Note: the PDK is modified. The flow below ran on ASAP7 with modified .lib files, in which the cells' delays, pin capacitances and power were randomly rescaled. The results are therefore not those of the original ASAP7. The other PDK files (.lef, .gds, wire RC) are unchanged.

**src/rtl/bcd_display_mux.sv**
```systemverilog
// Multiplexed 7-segment display driver fed by a BCD converter; requests a refresh once per frame.
// Optional build macro LEADING_ZERO_BLANK_EN blanks leading zero digits (digit 0 always shown).
module bcd_display_mux #(
   parameter int unsigned nDigits  = 2,
   parameter int unsigned PRESCALE = 1000
) (
   input  logic                   clk,
   input  logic                   rst,
   input  logic [nDigits*4-1:0]   bcd,
   input  logic                   ready,
   output logic                   load,
   output logic [6:0]             seg,
   output logic [nDigits-1:0]     an
);

   localparam int unsigned PreW = $clog2(PRESCALE);
   localparam int unsigned DigW = (nDigits > 1) ? $clog2(nDigits) : 1;
   localparam logic [PreW-1:0] PreMax = PreW'(PRESCALE - 1);
   localparam logic [DigW-1:0] DigMax = DigW'(nDigits - 1);

   logic [nDigits*4-1:0] disp_q, disp_d;
   logic [PreW-1:0]      pre_cnt_q, pre_cnt_d;
   logic [DigW-1:0]      dig_idx_q, dig_idx_d;
   logic                 pending_q, pending_d;
   logic                 load_q, load_d;
   logic [6:0]           seg_q, seg_d;
   logic [nDigits-1:0]   an_q, an_d;
   logic                 tick, frame_wrap;
   logic [3:0]           cur_digit;
`ifdef LEADING_ZERO_BLANK_EN
   logic                 all_zero;
`endif

   function automatic logic [6:0] decode(input logic [3:0] d);
      logic [6:0] s;
      case (d)
         4'd0:    s = 7'b0111111;
         4'd1:    s = 7'b0000110;
         4'd2:    s = 7'b1011011;
         4'd3:    s = 7'b1001111;
         4'd4:    s = 7'b1100110;
         4'd5:    s = 7'b1101101;
         4'd6:    s = 7'b1111101;
         4'd7:    s = 7'b0000111;
         4'd8:    s = 7'b1111111;
         4'd9:    s = 7'b1101111;
         default: s = 7'b1000000;
      endcase
      return s;
   endfunction

   always_comb begin
      tick       = (pre_cnt_q == PreMax);
      frame_wrap = tick && (dig_idx_q == DigMax);

      pre_cnt_d = tick ? '0 : pre_cnt_q + PreW'(1);
      dig_idx_d = dig_idx_q;
      if (tick) begin
         dig_idx_d = (dig_idx_q == DigMax) ? '0 : dig_idx_q + DigW'(1);
      end

      disp_d = ready ? bcd : disp_q;

      // A ready coinciding with frame_wrap while pending only clears pending.
      load_d    = frame_wrap && !pending_q;
      pending_d = pending_q;
      if (ready) pending_d = 1'b0;
      if (load_d) pending_d = 1'b1;

      cur_digit = '0;
      an_d      = '0;
      for (int i = 0; i < int'(nDigits); i++) begin
         if (dig_idx_q == DigW'(i)) begin
            cur_digit = disp_q[i*4 +: 4];
            an_d[i]   = 1'b1;
         end
      end
      seg_d = decode(cur_digit);

`ifdef LEADING_ZERO_BLANK_EN
      // Walk down from the top digit; blank while everything at and above is zero.
      all_zero = 1'b1;
      for (int i = int'(nDigits) - 1; i > 0; i--) begin
         all_zero = all_zero && (disp_q[i*4 +: 4] == 4'd0);
         if (all_zero && (dig_idx_q == DigW'(i))) seg_d = '0;
      end
`endif
   end

   always_ff @(posedge clk or posedge rst) begin
      if (rst) begin
         disp_q    <= '0;
         pre_cnt_q <= '0;
         dig_idx_q <= '0;
         pending_q <= 1'b0;
         load_q    <= 1'b0;
         seg_q     <= '0;
         an_q      <= '0;
      end else begin
         disp_q    <= disp_d;
         pre_cnt_q <= pre_cnt_d;
         dig_idx_q <= dig_idx_d;
         pending_q <= pending_d;
         load_q    <= load_d;
         seg_q     <= seg_d;
         an_q      <= an_d;
      end
   end

   assign load = load_q;
   assign seg  = seg_q;
   assign an   = an_q;

endmodule
```
**config.mk**
```make
export PLATFORM = asap7
export DESIGN_NAME = bcd_display_mux
export DESIGN_NICKNAME = d
export VERILOG_FILES = /design/src/rtl/bcd_display_mux.sv
export SDC_FILE = /design/constraint.sdc
export NUM_CORES = 1
export LEC_CHECK = 0
export BUFFER_PORTS_ARGS = -buffer_cell BUFx2_ASAP7_75t_R
export CAP_MARGIN = 20
export CORE_ASPECT_RATIO = 1.25
export CORE_MARGIN = 1
export CORE_UTILIZATION = 25
export CORNER = TC
export CTS_CLUSTER_DIAMETER = 20
export CTS_CLUSTER_SIZE = 28
export DETAILED_ROUTE_END_ITERATION = 12
export PLACE_DENSITY_LB_ADDON = 0.15
export SYNTH_ARGS = -nofsm -noshare
export SYNTH_HDL_FRONTEND = slang
export SYNTH_SLANG_ARGS = --single-unit
export TC_NLDM_LIB_FILES = /design/modified/asap7sc7p5t_AO_RVT_TT_nldm_211120.lib /design/modified/asap7sc7p5t_INVBUF_RVT_TT_nldm_220122.lib /design/modified/asap7sc7p5t_OA_RVT_TT_nldm_211120.lib /design/modified/asap7sc7p5t_SIMPLE_RVT_TT_nldm_211120.lib /design/modified/asap7sc7p5t_SEQ_RVT_TT_nldm_220123.lib
```
**constraint.sdc**
```tcl
# times in ps, capacitances in fF
create_clock -name clk -period 1118 [get_ports clk]
set_input_delay 55.9 -clock clk [delete_from_list [all_inputs] [get_ports clk]]
set_output_delay 55.9 -clock clk [all_outputs]
set_load 2 [all_outputs]
```
**asap7_excerpts/config.mk**
```make
# Some lines of asap7/config.mk
# A value set with ?= is a default, which the design's own settings replace.
export DONT_USE_CELLS          = *x1p*_ASAP7* *xp*_ASAP7*
export DONT_USE_CELLS          += SDF* ICG*
export IO_PLACER_H             ?= M4
export IO_PLACER_V             ?= M5
export MIN_ROUTING_LAYER       ?= M2
export MIN_CLK_ROUTING_LAYER   ?= M4
export MAX_ROUTING_LAYER       ?= M7
```
**asap7_excerpts/tech.lef**
```lef
# Some lines of asap7/lef/asap7_tech_1x_201209.lef
LAYER M1
  TYPE ROUTING ;
  DIRECTION VERTICAL ;
  PITCH 0.036 ;
  WIDTH 0.018 ;
END M1
LAYER M2
  TYPE ROUTING ;
  DIRECTION HORIZONTAL ;
  WIDTH 0.018 ;
  PITCH 0.045 0.036 ;
END M2
LAYER M3
  TYPE ROUTING ;
  DIRECTION VERTICAL ;
  PITCH 0.036 ;
  WIDTH 0.018 ;
END M3
LAYER M4
  TYPE ROUTING ;
  DIRECTION HORIZONTAL ;
  PITCH 0.048 ;
  WIDTH 0.024 ;
END M4
LAYER M5
  TYPE ROUTING ;
  DIRECTION VERTICAL ;
  PITCH 0.048 ;
  WIDTH 0.024 ;
END M5
LAYER M6
  TYPE ROUTING ;
  DIRECTION HORIZONTAL ;
  PITCH 0.064 ;
  WIDTH 0.032 ;
END M6
LAYER M7
  TYPE ROUTING ;
  DIRECTION VERTICAL ;
  PITCH 0.064 ;
  WIDTH 0.032 ;
  TYPE ROUTING ;
  DIRECTION VERTICAL ;
END M7
# Some lines of asap7/lef/asap7sc7p5t_28_R_1x_220121a.lef
SITE asap7sc7p5t
  CLASS CORE ;
  SIZE 0.054 BY 0.270 ;
END asap7sc7p5t
```
**asap7_excerpts/setRC.tcl**
```tcl
# Some lines of asap7/setRC.tcl
# Resistance in kohm and capacitance in fF, per um of wire. Final timing uses extracted values instead.
set_layer_rc -layer M2 -resistance 4.62311E-02 -capacitance 1.84542E-01
set_layer_rc -layer M3 -resistance 3.63251E-02 -capacitance 1.53955E-01
set_layer_rc -layer M4 -resistance 2.03083E-02 -capacitance 1.89434E-01
set_layer_rc -layer M5 -resistance 1.93005E-02 -capacitance 1.71593E-01
set_layer_rc -layer M6 -resistance 1.18619E-02 -capacitance 1.76146E-01
set_layer_rc -layer M7 -resistance 1.25311E-02 -capacitance 1.47030E-01
set_wire_rc -signal -resistance 3.23151E-02 -capacitance 1.73323E-01
set_wire_rc -clock -resistance 5.13971E-02 -capacitance 1.44549E-01
```
**asap7_excerpts/modified/cells.lib**
```liberty
/* Modified .lib (not the original ASAP7 values) */
/* Excerpt of the modified library that the flow read. It holds, for a selection of cell families,
   the type with the most total area after synthesis of the first run. It also covers part of the
   worst setup path after synthesis of the first run. Some of that path's arcs have their delay
   table, with only the index points near the path's slews and loads. Where several tables fit an
   arc's edges, the slowest sets its delay; tables that set no delay on this path are left out. The
   other tables are samples, cut to their first index points. All files have the units and
   conditions of the first. Other cells, attributes and tables are omitted. */
/* /design/modified/asap7sc7p5t_AO_RVT_TT_nldm_211120.lib (modified) */
library (asap7sc7p5t_AO_RVT_TT_nldm_211120) {
  delay_model : table_lookup;
  capacitive_load_unit (1,ff);
  leakage_power_unit : "1pW";
  time_unit : "1ps";
  voltage_unit : "1V";
  nom_voltage : 0.7;
  lu_table_template (delay_template_7x7_x1) {
    variable_1 : input_net_transition;
    variable_2 : total_output_net_capacitance;
  }
  cell (AO21x1_ASAP7_75t_R) {
    area : 0.08748;
    leakage_power () {
      value : 150.453;
    }
    pin (Y) {
      direction : output;
      function : "(A1 * A2) + (B)";
      max_capacitance : 46.08;
      timing () {
        related_pin : "A1";
        timing_sense : positive_unate;
        timing_type : combinational;
        cell_rise (delay_template_7x7_x1) {
          index_1 ("5, 10");
          index_2 ("0.72, 1.44");
          values ( \
            "21.3722, 25.567", \
            "22.7923, 26.9851" \
          );
        }
      }
    }
    pin (A1) {
      direction : input;
      capacitance : 0.567145;
      rise_capacitance : 0.567145;
      fall_capacitance : 0.558429;
    }
    pin (A2) {
      direction : input;
      capacitance : 0.58142;
      rise_capacitance : 0.58142;
      fall_capacitance : 0.581002;
    }
    pin (B) {
      direction : input;
      capacitance : 0.582152;
      rise_capacitance : 0.5758;
      fall_capacitance : 0.582152;
    }
  }
}
/* /design/modified/asap7sc7p5t_INVBUF_RVT_TT_nldm_220122.lib (modified) */
library (asap7sc7p5t_INVBUF_RVT_TT_nldm_211120) {
  lu_table_template (delay_template_7x7_x1) {
    variable_1 : input_net_transition;
    variable_2 : total_output_net_capacitance;
  }
  cell (BUFx2_ASAP7_75t_R) {
    area : 0.0729;
    leakage_power () {
      value : 139.155;
    }
    pin (Y) {
      direction : output;
      function : "A";
      max_capacitance : 92.16;
      timing () {
        related_pin : "A";
        timing_sense : positive_unate;
        timing_type : combinational;
        cell_fall (delay_template_7x7_x1) {
          index_1 ("20, 40, 80");
          index_2 ("1.44, 2.88, 5.76");
          values ( \
            "22.6426, 25.4781, 30.4147", \
            "28.7577, 31.7505, 36.7704", \
            "37.1931, 40.4175, 45.6958" \
          );
        }
      }
    }
    pin (A) {
      direction : input;
      capacitance : 0.448794;
      rise_capacitance : 0.448794;
      fall_capacitance : 0.448753;
    }
  }
  cell (INVx1_ASAP7_75t_R) {
    area : 0.04374;
    leakage_power () {
      value : 42.4618;
    }
    pin (Y) {
      direction : output;
      function : "!A";
      max_capacitance : 46.08;
      timing () {
        related_pin : "A";
        timing_sense : negative_unate;
        timing_type : combinational;
        cell_rise (delay_template_7x7_x1) {
          index_1 ("5, 10");
          index_2 ("0.72, 1.44");
          values ( \
            "9.18651, 13.0889", \
            "11.5701, 15.4491" \
          );
        }
      }
    }
    pin (A) {
      direction : input;
      capacitance : 0.638526;
      rise_capacitance : 0.638526;
      fall_capacitance : 0.638236;
    }
  }
}
/* /design/modified/asap7sc7p5t_OA_RVT_TT_nldm_211120.lib (modified) */
library (asap7sc7p5t_OA_RVT_TT_nldm_211120) {
  lu_table_template (delay_template_7x7_x1) {
    variable_1 : input_net_transition;
    variable_2 : total_output_net_capacitance;
  }
  power_lut_template (power_template_7x7_x1) {
    variable_1 : input_transition_time;
    variable_2 : total_output_net_capacitance;
  }
  cell (OA211x2_ASAP7_75t_R) {
    area : 0.11664;
    pin (Y) {
      direction : output;
      function : "(A1 * B * C) + (A2 * B * C)";
      max_capacitance : 92.16;
      timing () {
        related_pin : "B";
        timing_sense : positive_unate;
        timing_type : combinational;
        when : "(A1 * !A2 * C)";
        cell_rise (delay_template_7x7_x1) {
          index_1 ("20, 40");
          index_2 ("1.44, 2.88");
          values ( \
            "35.7451, 40.5889", \
            "41.272, 46.0265" \
          );
        }
      }
    }
    pin (A1) {
      direction : input;
      capacitance : 0.507616;
      rise_capacitance : 0.502448;
      fall_capacitance : 0.507616;
    }
    pin (A2) {
      direction : input;
      capacitance : 0.537584;
      rise_capacitance : 0.537317;
      fall_capacitance : 0.537584;
    }
    pin (B) {
      direction : input;
      capacitance : 0.409564;
      rise_capacitance : 0.409564;
      fall_capacitance : 0.403051;
    }
    pin (C) {
      direction : input;
      capacitance : 0.420632;
      rise_capacitance : 0.420632;
      fall_capacitance : 0.41169;
    }
  }
  cell (OA21x2_ASAP7_75t_R) {
    area : 0.10206;
    leakage_power () {
      value : 145.814;
    }
    pin (Y) {
      direction : output;
      function : "(A1 * B) + (A2 * B)";
      max_capacitance : 92.16;
      internal_power () {
        related_pin : "B";
        when : "(!A1 * A2)";
        rise_power (power_template_7x7_x1) {
          index_1 ("5, 10, 20");
          index_2 ("1.44, 2.88");
          values ( \
            "0.16305, 0.17093", \
            "0.159574, 0.167216", \
            "0.155646, 0.159184" \
          );
        }
      }
    }
    pin (A1) {
      direction : input;
      capacitance : 0.576871;
      rise_capacitance : 0.569031;
      fall_capacitance : 0.576871;
    }
    pin (A2) {
      direction : input;
      capacitance : 0.608287;
      rise_capacitance : 0.607281;
      fall_capacitance : 0.608287;
    }
    pin (B) {
      direction : input;
      capacitance : 0.59556;
      rise_capacitance : 0.59556;
      fall_capacitance : 0.587715;
    }
  }
}
/* /design/modified/asap7sc7p5t_SIMPLE_RVT_TT_nldm_211120.lib (modified) */
library (asap7sc7p5t_SIMPLE_RVT_TT_nldm_211120) {
  lu_table_template (delay_template_7x7_x1) {
    variable_1 : input_net_transition;
    variable_2 : total_output_net_capacitance;
  }
  power_lut_template (power_template_7x7_x1) {
    variable_1 : input_transition_time;
    variable_2 : total_output_net_capacitance;
  }
  cell (AND2x2_ASAP7_75t_R) {
    area : 0.08748;
    leakage_power () {
      value : 199.215;
    }
    pin (Y) {
      direction : output;
      function : "(A * B)";
      max_capacitance : 92.16;
      timing () {
        related_pin : "A";
        timing_sense : positive_unate;
        timing_type : combinational;
        cell_rise (delay_template_7x7_x1) {
          index_1 ("5, 10, 20");
          index_2 ("1.44, 2.88, 5.76");
          values ( \
            "20.7989, 24.6342, 31.2977", \
            "22.0954, 25.9191, 32.6082", \
            "24.5663, 28.3835, 35.0556" \
          );
        }
      }
    }
    pin (A) {
      direction : input;
      capacitance : 0.560658;
      rise_capacitance : 0.560658;
      fall_capacitance : 0.545319;
    }
    pin (B) {
      direction : input;
      capacitance : 0.610534;
      rise_capacitance : 0.610189;
      fall_capacitance : 0.610534;
    }
  }
  cell (NAND2x1_ASAP7_75t_R) {
    area : 0.08748;
    leakage_power () {
      value : 72.9884;
    }
    pin (Y) {
      direction : output;
      function : "(!A) + (!B)";
      max_capacitance : 46.08;
      timing () {
        related_pin : "B";
        timing_sense : negative_unate;
        timing_type : combinational;
        cell_rise (delay_template_7x7_x1) {
          index_1 ("10, 20, 40");
          index_2 ("0.72, 1.44");
          values ( \
            "15.1414, 19.6212", \
            "19.8295, 25.0021", \
            "26.4861, 33.5433" \
          );
        }
      }
      internal_power () {
        related_pin : "B";
        rise_power (power_template_7x7_x1) {
          index_1 ("5, 10, 20");
          index_2 ("0.72, 1.44, 2.88");
          values ( \
            "0.188078, 0.19556, 0.201619", \
            "0.180679, 0.186541, 0.193321", \
            "0.173359, 0.177819, 0.184575" \
          );
        }
      }
    }
    pin (A) {
      direction : input;
      capacitance : 0.910968;
      rise_capacitance : 0.910968;
      fall_capacitance : 0.877653;
    }
    pin (B) {
      direction : input;
      capacitance : 0.911105;
      rise_capacitance : 0.909736;
      fall_capacitance : 0.911105;
    }
  }
  cell (NOR3x2_ASAP7_75t_R) {
    area : 0.2916;
    leakage_power () {
      value : 297.921;
    }
    pin (Y) {
      direction : output;
      function : "(!A * !B * !C)";
      max_capacitance : 92.16;
      timing () {
        related_pin : "A";
        timing_sense : negative_unate;
        timing_type : combinational;
        cell_rise (delay_template_7x7_x1) {
          index_1 ("5, 10");
          index_2 ("1.44, 2.88, 5.76");
          values ( \
            "9.58165, 12.6594, 18.6004", \
            "10.9497, 14.0112, 20.1013" \
          );
        }
      }
    }
    pin (A) {
      direction : input;
      capacitance : 2.55634;
      rise_capacitance : 2.55634;
      fall_capacitance : 2.54881;
    }
    pin (B) {
      direction : input;
      capacitance : 2.49997;
      rise_capacitance : 2.40213;
      fall_capacitance : 2.49997;
    }
    pin (C) {
      direction : input;
      capacitance : 2.30619;
      rise_capacitance : 2.19762;
      fall_capacitance : 2.30619;
    }
  }
  cell (OR3x1_ASAP7_75t_R) {
    area : 0.08748;
    leakage_power () {
      value : 118.544;
    }
    pin (Y) {
      direction : output;
      function : "(A) + (B) + (C)";
      max_capacitance : 46.08;
    }
    pin (A) {
      direction : input;
      capacitance : 0.680235;
      rise_capacitance : 0.680235;
      fall_capacitance : 0.677824;
    }
    pin (B) {
      direction : input;
      capacitance : 0.636021;
      rise_capacitance : 0.623004;
      fall_capacitance : 0.636021;
    }
    pin (C) {
      direction : input;
      capacitance : 0.63635;
      rise_capacitance : 0.622119;
      fall_capacitance : 0.63635;
    }
  }
  cell (OR4x2_ASAP7_75t_R) {
    area : 0.11664;
    pin (Y) {
      direction : output;
      function : "(A) + (B) + (C) + (D)";
      max_capacitance : 92.16;
      timing () {
        related_pin : "D";
        timing_sense : positive_unate;
        timing_type : combinational;
        cell_fall (delay_template_7x7_x1) {
          index_1 ("10, 20, 40");
          index_2 ("1.44, 2.88");
          values ( \
            "79.9533, 88.0666", \
            "83.1555, 91.2431", \
            "88.939, 97.0476" \
          );
        }
      }
    }
    pin (A) {
      direction : input;
      capacitance : 0.68339;
      rise_capacitance : 0.68339;
      fall_capacitance : 0.682223;
    }
    pin (B) {
      direction : input;
      capacitance : 0.634314;
      rise_capacitance : 0.620837;
      fall_capacitance : 0.634314;
    }
    pin (C) {
      direction : input;
      capacitance : 0.630573;
      rise_capacitance : 0.617487;
      fall_capacitance : 0.630573;
    }
    pin (D) {
      direction : input;
      capacitance : 0.650599;
      rise_capacitance : 0.63645;
      fall_capacitance : 0.650599;
    }
  }
  cell (OR5x1_ASAP7_75t_R) {
    area : 0.11664;
    pin (Y) {
      direction : output;
      function : "(A) + (B) + (C) + (D) + (E)";
      max_capacitance : 46.08;
      timing () {
        related_pin : "B";
        timing_sense : positive_unate;
        timing_type : combinational;
        cell_fall (delay_template_7x7_x1) {
          index_1 ("20, 40, 80");
          index_2 ("0.72, 1.44");
          values ( \
            "74.7638, 82.5858", \
            "82.3128, 90.026", \
            "95.6064, 103.655" \
          );
        }
      }
    }
    pin (A) {
      direction : input;
      capacitance : 0.59416;
      rise_capacitance : 0.59416;
      fall_capacitance : 0.592592;
    }
    pin (B) {
      direction : input;
      capacitance : 0.540117;
      rise_capacitance : 0.526879;
      fall_capacitance : 0.540117;
    }
    pin (C) {
      direction : input;
      capacitance : 0.538207;
      rise_capacitance : 0.52459;
      fall_capacitance : 0.538207;
    }
    pin (D) {
      direction : input;
      capacitance : 0.538931;
      rise_capacitance : 0.525597;
      fall_capacitance : 0.538931;
    }
    pin (E) {
      direction : input;
      capacitance : 0.581836;
      rise_capacitance : 0.567535;
      fall_capacitance : 0.581836;
    }
  }
  cell (TIEHIx1_ASAP7_75t_R) {
    area : 0.04374;
    leakage_power () {
      value : 1.35909;
    }
    pin (H) {
      direction : output;
      function : "1";
    }
  }
  cell (XOR2x2_ASAP7_75t_R) {
    area : 0.16038;
    leakage_power () {
      value : 318.262;
    }
    pin (Y) {
      direction : output;
      function : "(A * !B) + (!A * B)";
      max_capacitance : 92.16;
      timing () {
        related_pin : "A";
        timing_sense : positive_unate;
        timing_type : combinational;
        when : "!B";
        cell_rise (delay_template_7x7_x1) {
          index_1 ("5, 10");
          index_2 ("1.44, 2.88, 5.76");
          values ( \
            "21.2775, 24.8861, 31.0706", \
            "22.3918, 25.9979, 32.1823" \
          );
        }
      }
    }
    pin (A) {
      direction : input;
      capacitance : 0.764295;
      rise_capacitance : 0.696492;
      fall_capacitance : 0.764295;
    }
    pin (B) {
      direction : input;
      capacitance : 0.806786;
      rise_capacitance : 0.806786;
      fall_capacitance : 0.8004;
    }
  }
}
/* /design/modified/asap7sc7p5t_SEQ_RVT_TT_nldm_220123.lib (modified) */
library (asap7sc7p5t_SEQ_RVT_TT_nldm_220123) {
  lu_table_template (delay_template_7x7) {
    variable_1 : input_net_transition;
    variable_2 : total_output_net_capacitance;
  }
  power_lut_template (passive_power_template_7x1) {
    variable_1 : input_transition_time;
  }
  cell (DFFASRHQNx1_ASAP7_75t_R) {
    area : 0.37908;
    leakage_power () {
      value : 360.694;
    }
    pin (QN) {
      direction : output;
      function : "IQN";
      max_capacitance : 46.08;
      timing () {
        related_pin : "CLK";
        timing_sense : non_unate;
        timing_type : rising_edge;
        cell_fall (delay_template_7x7) {
          index_1 ("5, 10");
          index_2 ("1.44, 2.88, 5.76");
          values ( \
            "84.2929, 97.4633, 116.936", \
            "86.794, 99.9708, 119.443" \
          );
        }
      }
    }
    pin (CLK) {
      direction : input;
      capacitance : 0.578624;
      rise_capacitance : 0.578624;
      fall_capacitance : 0.57637;
      internal_power () {
        when : "(!D * !RESETN * !SETN * !QN)";
        rise_power (passive_power_template_7x1) {
          index_1 ("5, 10");
          values ( \
            "0.245653, 0.242979" \
          );
        }
      }
    }
    pin (D) {
      direction : input;
      capacitance : 0.702099;
      rise_capacitance : 0.702099;
      fall_capacitance : 0.698444;
    }
    pin (RESETN) {
      direction : input;
      capacitance : 0.924737;
      rise_capacitance : 0.924737;
      fall_capacitance : 0.921655;
    }
    pin (SETN) {
      direction : input;
      capacitance : 1.34931;
      rise_capacitance : 1.34655;
      fall_capacitance : 1.34931;
    }
    ff (IQN,IQNN) {
      clear : "!SETN";
      clocked_on : "CLK";
      next_state : "!D";
      preset : "!RESETN";
    }
  }
}
```
The following results are with the modified .lib, not the original.
======== Cells and area after synthesis of the first run, for the excerpt's cell types ========
cells by type
  cell type                     count  area (um^2)
  DFFASRHQNx1                   30     11.372
  NAND2x1                       15     1.312
  OA21x2                        10     1.021
  AO21x1                        8      0.700
  INVx1                         13     0.569
  AND2x2                        6      0.525
  XOR2x2                        3      0.481
  OA211x2                       4      0.467
  OR3x1                         4      0.350
  NOR3x2                        1      0.292
  OR4x2                         2      0.233
  BUFx2                         3      0.219
  OR5x1                         1      0.117
  TIEHIx1                       1      0.044
  types not in the excerpt (9)  20     2.202
  all cells                     121    19.902

======== Cell delays on the worst setup path before layout of the first run ========
No wires, ideal clock.
launch
  path kind ............................... flip-flop to flip-flop
  clock arrival at the launching flip-flop .. 0.0 ps
arcs
  cell type    pins       edge in and out  input slew (ps)  output load (fF)  cell delay (ps)
  DFFASRHQNx1  CLK to QN  rise to fall     0.0              3.82              101.3
  OR5x1        B to Y     fall to fall     64.0             0.45              87.3
  BUFx2        A to Y     fall to fall     25.6             5.24              31.3
  OR4x2        D to Y     fall to fall     21.1             1.54              84.0
  NAND2x1      B to Y     fall to rise     31.6             0.41              21.0
  OA211x2      B to Y     rise to rise     28.3             0.70              35.6
end of the path
  arrival ................................. 360.5 ps
  data required time ...................... 1084.8 ps
  slack ................................... 724.3 ps

The following results are with the modified .lib, not the original.
==> results of run 1 <==
## cells by family after synthesis
logic type             count (synthesis)  synth area share, %
flip-flops                            30                 57.1
other                                  1                0.220
XOR/XNOR                               5                 4.03
AO/OA/AOI/OAI                         32                 16.9
AND/OR/NAND/NOR                       36                 17.4
buffers and inverters                 17                 4.25
## state kept, by name (all words and copies together), names as in the netlist
| signal | count |
|---|---|
| dig_idx_q | 1 |
| load | 1 |
| pending_q | 1 |
| seg | 7 |
| pre_cnt_q | 10 |
| disp_q | 8 |
| an | 2 |
## where the power goes
part | switching (W) | leakage (nW) | internal, W | total [W]
sequential | 0.000000926 | 6.38 | 0.0000230 | 0.0000240
clock | 0.0000111 | 0.661 | 0.00000871 | 0.0000198
combinational | 0.00000579 | 10.1 | 0.00000419 | 0.0000100
total | 0.0000178 | 17.1 | 0.0000359 | 0.0000538
## area by class of cell
cell class                 instances  area [um^2]
fill                             393         52.0
sequential                        30         11.4
multi-input combinational         73         7.64
tap                               72         2.10
timing repair buffer              20         1.46
tie                               30         1.31
inverter                          14        0.642
clock buffer                       7        0.598
## how the worst min path moves through the flow
stage,endpoint,slack (ps),cells past startpoint,from
floorplan,an[0],64,0,dig_idx_q
global placement,disp_q[2],82,2,bcd[2]
detailed placement,disp_q[4],82,2,bcd[4]
CTS,disp_q[4],19,2,bcd[4]
global route,disp_q[6],16,2,bcd[6]
finish,disp_q[1],21,2,bcd[1]
## synthesized netlist by cell type
cell,count,area share (%)
AND3x1,4,1.8
OAI21x1,4,2.3
XNOR2x2,2,1.6
INVx2,1,0.29
OA22x2,1,0.73
BUFx2,3,1.1
OR4x2,2,1.2
AND2x2,6,2.6
OR5x1,1,0.59
AOI21x1,4,2.3
AO21x2,1,0.51
OR4x1,2,1.0
INVx1,13,2.9
NOR3x2,1,1.5
OR2x2,1,0.44
XOR2x2,3,2.4
OA21x2,10,5.1
OR3x1,4,1.8
AO21x1,8,3.5
OA211x2,4,2.3
NAND2x1,15,6.6
DFFASRHQNx1,30,57
TIEHIx1,1,0.22
## routing by layer
metal  vias up  wire (um)
M1         475          -
M2         650        118
M3          39        145
M4          12         22
M5           0         12
M6           0          0
M7           -          0
## through the flow
| step | hold WS [ps] | utilization [%] | cells | setup slack [ps] |
|---|---|---|---|---|
| floorplan | 63.6 | - | 150 | 724 |
| global placement | 82.0 | 31.8 | 239 | 688 |
| detailed placement | 82.1 | 31.8 | 239 | 681 |
| CTS | 19.5 | 32.6 | 246 | 681 |
| global route | 16.1 | 32.6 | 246 | 671 |
| finish | 21.4 | 32.6 | 246 | 680 |
## worst max-delay path, cell delays in order, from the launching register on
cell and delay [ps]:
DFFASRHQNx1 117, OR5x1 135, OR4x2 103, NAND2x1 22
OA211x2 36
==> metrics.md, run 1 <==
| Metric | Value |
|---|---|
| Status | finished, final reports clean |
| Via count | 1176 |
| Startpoint types | flop |
| Unrepaired setup endpoints after global routing | no |
| Area Growth Syn to Fin | 26.2% |
| Warnings from Yosys | 1 |
| Critical Path End Type | flop |
| Register area share after synthesis | 57.1% |
| Die W | 9.98 um |
| Measured slew at the worst slew-check pin | 205 ps |
| Setup bufs post-CTS | 0 |
| H-Tree Level Count | 2 |
| Synthesized area | 19.9 um^2 |
| Clk buf depth | 2 |
| Area of the die | 120 um^2 |
| Total global-route track usage | 3.31% |
| Total Neg Setup Slack | 0 ps |
| Worst Path Required | 1141 ps |
| Worst-skew pair later-pin latency | 47 ps |
| Cts-stage hold buffer count | 0 |
| Post-DRT Antenna Nets | 0 |
| # DRC | 0 |
| Wirelength, routed | 298 um |
| Worst vdd ir | 0.000421 V |
| Layout Nets | 185 |
| Max Cap Viol | 0 |
| Max Slew Vio Count | 0 |
| Post-Syn Area per Cell | 0.164 um^2 |
| Synth Instances | 121 |
| Detailed Routing Iterations Pass 1 | 2 |
| Fmax | 2280 MHz |
| PD cells | 2140 mW/mm^2 |
| Setup Viol. Count Final | 0 |
| Period utilization | 39.2% |
| Fin crit period | 438 ps |
| Final Hold Viols | 0 |
| R2r setup slk | 680 ps |
| Share of layout cells above drive strength 1 | 34.5% |
| Diodes inserted | 0 |
| HPWL Detailed | 230 um |
| Slew HR | 35.8% |
| Routability cong. | 0.512 |
| Critical Path End | pre_cnt_q[8] |
| WL/cell | 1.21 um |
| GRT Residual Overflow | 0 |
| I/O pin cnt | 21 |
| Most frequent cells in the layout | 30 x DFFASRHQNx1, 30 x TIEHIx1, 25 x BUFx2 |
| Clk pin slew, worst setup/hold paths | 29 ps |
| CTS root buffer | BUFx2 |
| Critical Path AT | 461 ps |
| Synth cell types | 23 |
| Vias in the first global route | 1140 |
| Num Clock Sinks | 30 |
| Port bufs | 20 |
| Placed Area | 24.5 um^2 |
| First-pass GRT wire length | 510 um |
| Leak | 17.1 nW |
| Die Y-Extent | 12.0 um |
| 1st-iter DRT viols | 13 |
| Starting density of the core | 25.8% |
| CTS Buf Count | 5 |
| R2R cell count | 4 |
| Critical path launch point | pre_cnt_q[0] |
| Skew final | 4.66 ps |
| Crit Path Max Fanout | 7 |
| Startpoint of the worst register-to-register path | pre_cnt_q[0] |
| Std-Cell Rows | 36 |
| Cts repair resizes | 0 |
| Vias/cell | 4.78 |
| Most Used Layer, Global Route | M2 |
| Total core area | 77.2 um^2 |
| Final instance area | 25.1 um^2 |
| Grt M2 use | 6.57% |
| Critical path class | reg -> reg |
| Hold Path Class | in -> reg |
| CTS tree | done |
| Synthesis-stage register bit count | 30 |
| M3 usage | 6.53% |
| M4 GRT Util | 1.71% |
| Largest net degree at the start of global routing | 31 |
| Reg-to-reg endpoint | pre_cnt_q[8] |
| Overall Power | 0.0000538 W |
Note: power is estimated with default switching activity, not from simulation.
==> run 2, diff against run 1 <==
==> constraint.sdc (replaced) <==
# times in ps, capacitances in fF
create_clock -name clk -period 440 [get_ports clk]
set_input_delay 22 -clock clk [delete_from_list [all_inputs] [get_ports clk]]
set_output_delay 22 -clock clk [all_outputs]
set_load 2 [all_outputs]
The following results are with the modified .lib, not the original.
==> metrics.md, run 2 (same netlist as run 1, synthesis figures left out) <==
| Metric | Value |
|---|---|
| CTS tree | done |
| Most Used Layer, Global Route | M2 |
| Largest net degree at the start of global routing | 31 |
| Wirelength, routed | 305 um |
| Diodes inserted | 0 |
| Worst Path Required | 479 ps |
| Grt M2 use | 6.88% |
| 1st-iter DRT viols | 13 |
| Die W | 9.98 um |
| Area Growth Syn to Fin | 32.7% |
| Post-Layout Cell Count | 263 |
| Total global-route track usage | 3.38% |
| Vias in the first global route | 1181 |
| Slew HR | 36.2% |
| Final Hold Viols | 0 |
| Critical path launch point | pre_cnt_q[0] |
| Status | finished, final reports clean |
| M3 usage | 6.74% |
| Area of the multi-input gates | 7.64 um^2 |
| Leak | 18.9 nW |
| M4 GRT Util | 1.68% |
| Period utilization | 91.7% |
| WL/cell | 1.16 um |
| FF+latch area | 11.4 um^2 |
| Worst vdd ir | 0.00119 V |
| First-pass GRT wire length | 523 um |
| CP max-delay cell | OR4x2 |
| Crit-path leading delay family | simple AND/OR/NAND/NOR gates |
| HPWL Detailed | 232 um |
| Vias/cell | 4.75 |
| Crit Path Max Fanout | 8 |
| # DRC | 0 |
| Total core area | 77.2 um^2 |
| CTS root buffer | BUFx2 |
| Worst-skew pair later-pin latency | 47 ps |
| Routability cong. | 0.512 |
| Die Y-Extent | 12.0 um |
| Via count | 1248 |
| Number of flip-flops in the largest register | 10 |
| Max Cap Viol | 0 |
| H-Tree Level Count | 2 |
| GRT Residual Overflow | 0 |
| R2R cell count | 3 |
| Measured slew at the worst slew-check pin | 204 ps |
| Unrepaired setup endpoints after global routing | no |
| Startpoint of the worst register-to-register path | pre_cnt_q[0] |
| Port bufs | 20 |
| Area of the die | 120 um^2 |
| Total Neg Setup Slack | 0 ps |
| Critical Path AT | 442 ps |
| Crit-path cells | OR3x1, OR4x2, OA211x2 |
| Levels on crit path | 3 |
| Clk buf depth | 2 |
| Skew final | 4.84 ps |
| Critical Path End Type | flop |
| Fin crit period | 403 ps |
| Clk pin slew, worst setup/hold paths | 28 ps |
| Cells after DPL | 243 |
| Most frequent cells in the layout | 38 x BUFx2, 30 x DFFASRHQNx1, 30 x TIEHIx1 |
| Post-DRT Antenna Nets | 0 |
| Commonest non-fill, non-tap cell in the layout | BUFx2 |
| Share of layout cells above drive strength 1 | 40.3% |
| I/O pin cnt | 21 |
| Setup Viol. Count Final | 0 |
| Detailed Routing Iterations Pass 1 | 2 |
| Fmax | 2480 MHz |
| Startpoint types | flop |
| Layout Nets | 202 |
| Critical Path Max Stage Delay | 119 ps |
| Setup bufs post-CTS | 0 |
| Bufs and invs on worst path | 0 |
| Critical path class | reg -> reg |
| PD cells | 5230 mW/mm^2 |
| CTS Buf Count | 5 |
| Max Slew Vio Count | 0 |
| Starting density of the core | 25.8% |
| Std-Cell Rows | 36 |
| Fill cell count | 384 |
| Largest register by flop count | pre_cnt_q |
| Num Clock Sinks | 30 |
| Hold Path Class | in -> async |
==> run 2: worst paths after layout <==
kind | end | slack (ps)
max in group asynchronous | pending_q | 393
worst min-delay path | an[0] | 0.2
worst max register to register | pre_cnt_q[8] | 37
worst min register to register | pre_cnt_q[0] | 91
worst max-delay path | pre_cnt_q[8] | 37
min in group clk | disp_q[7] | 5
==> run 2: cell type report <==
cell class / count / share of cell area, %
inverter: 14 / 2.43
tie: 30 / 4.97
tap: 72 / 7.95
multi-input combinational: 73 / 28.9
sequential: 30 / 43.0
clock buffer: 7 / 2.26
timing repair buffer: 37 / 10.4
==> run 2: where the power goes <==
part | switching (W) | total [W] | leakage [nW] | internal (W)
registers | 0.00000232 | 0.0000609 | 6.38 | 0.0000585
logic | 0.0000152 | 0.0000274 | 11.8 | 0.0000122
clock network | 0.0000278 | 0.0000499 | 0.661 | 0.0000221
==> run 2: metal layers <==
metal / wire, um / vias up / part of all wire, %
M6: 0 / 0 / 0
M3: 158 / 33 / 52
M7: 0 / - / 0
M4: 17 / 11 / 5.6
M1: - / 509 / -
M5: 10 / 0 / 3.3
M2: 119 / 695 / 39
==> run 2: what timing repair did <==
action	in CTS	in global routing
endpoints found under the setup margin	0	0
gates resized for setup	0	0
hold buffers	8	5
hold endpoints to repair	8	5
==> run 2: through the flow <==
stage / power, W / hold WS, ps / instance area [um^2] / setup WS, ps / util, %
after floorplan: 0.0000823 / 32.2 / 21.2 / 46.3 / -
after global placement: 0.0000880 / 48.1 / 24.9 / 44.3 / 32.2
after detailed placement: 0.0000884 / 48.2 / 24.9 / 39.2 / 32.2
after CTS: 0.000139 / 2.02 / 26.1 / 35.6 / 33.8
after global routing: 0.000145 / 0.0795 / 26.4 / 25.9 / 34.2
final: 0.000138 / 0.232 / 26.4 / 36.6 / 34.2
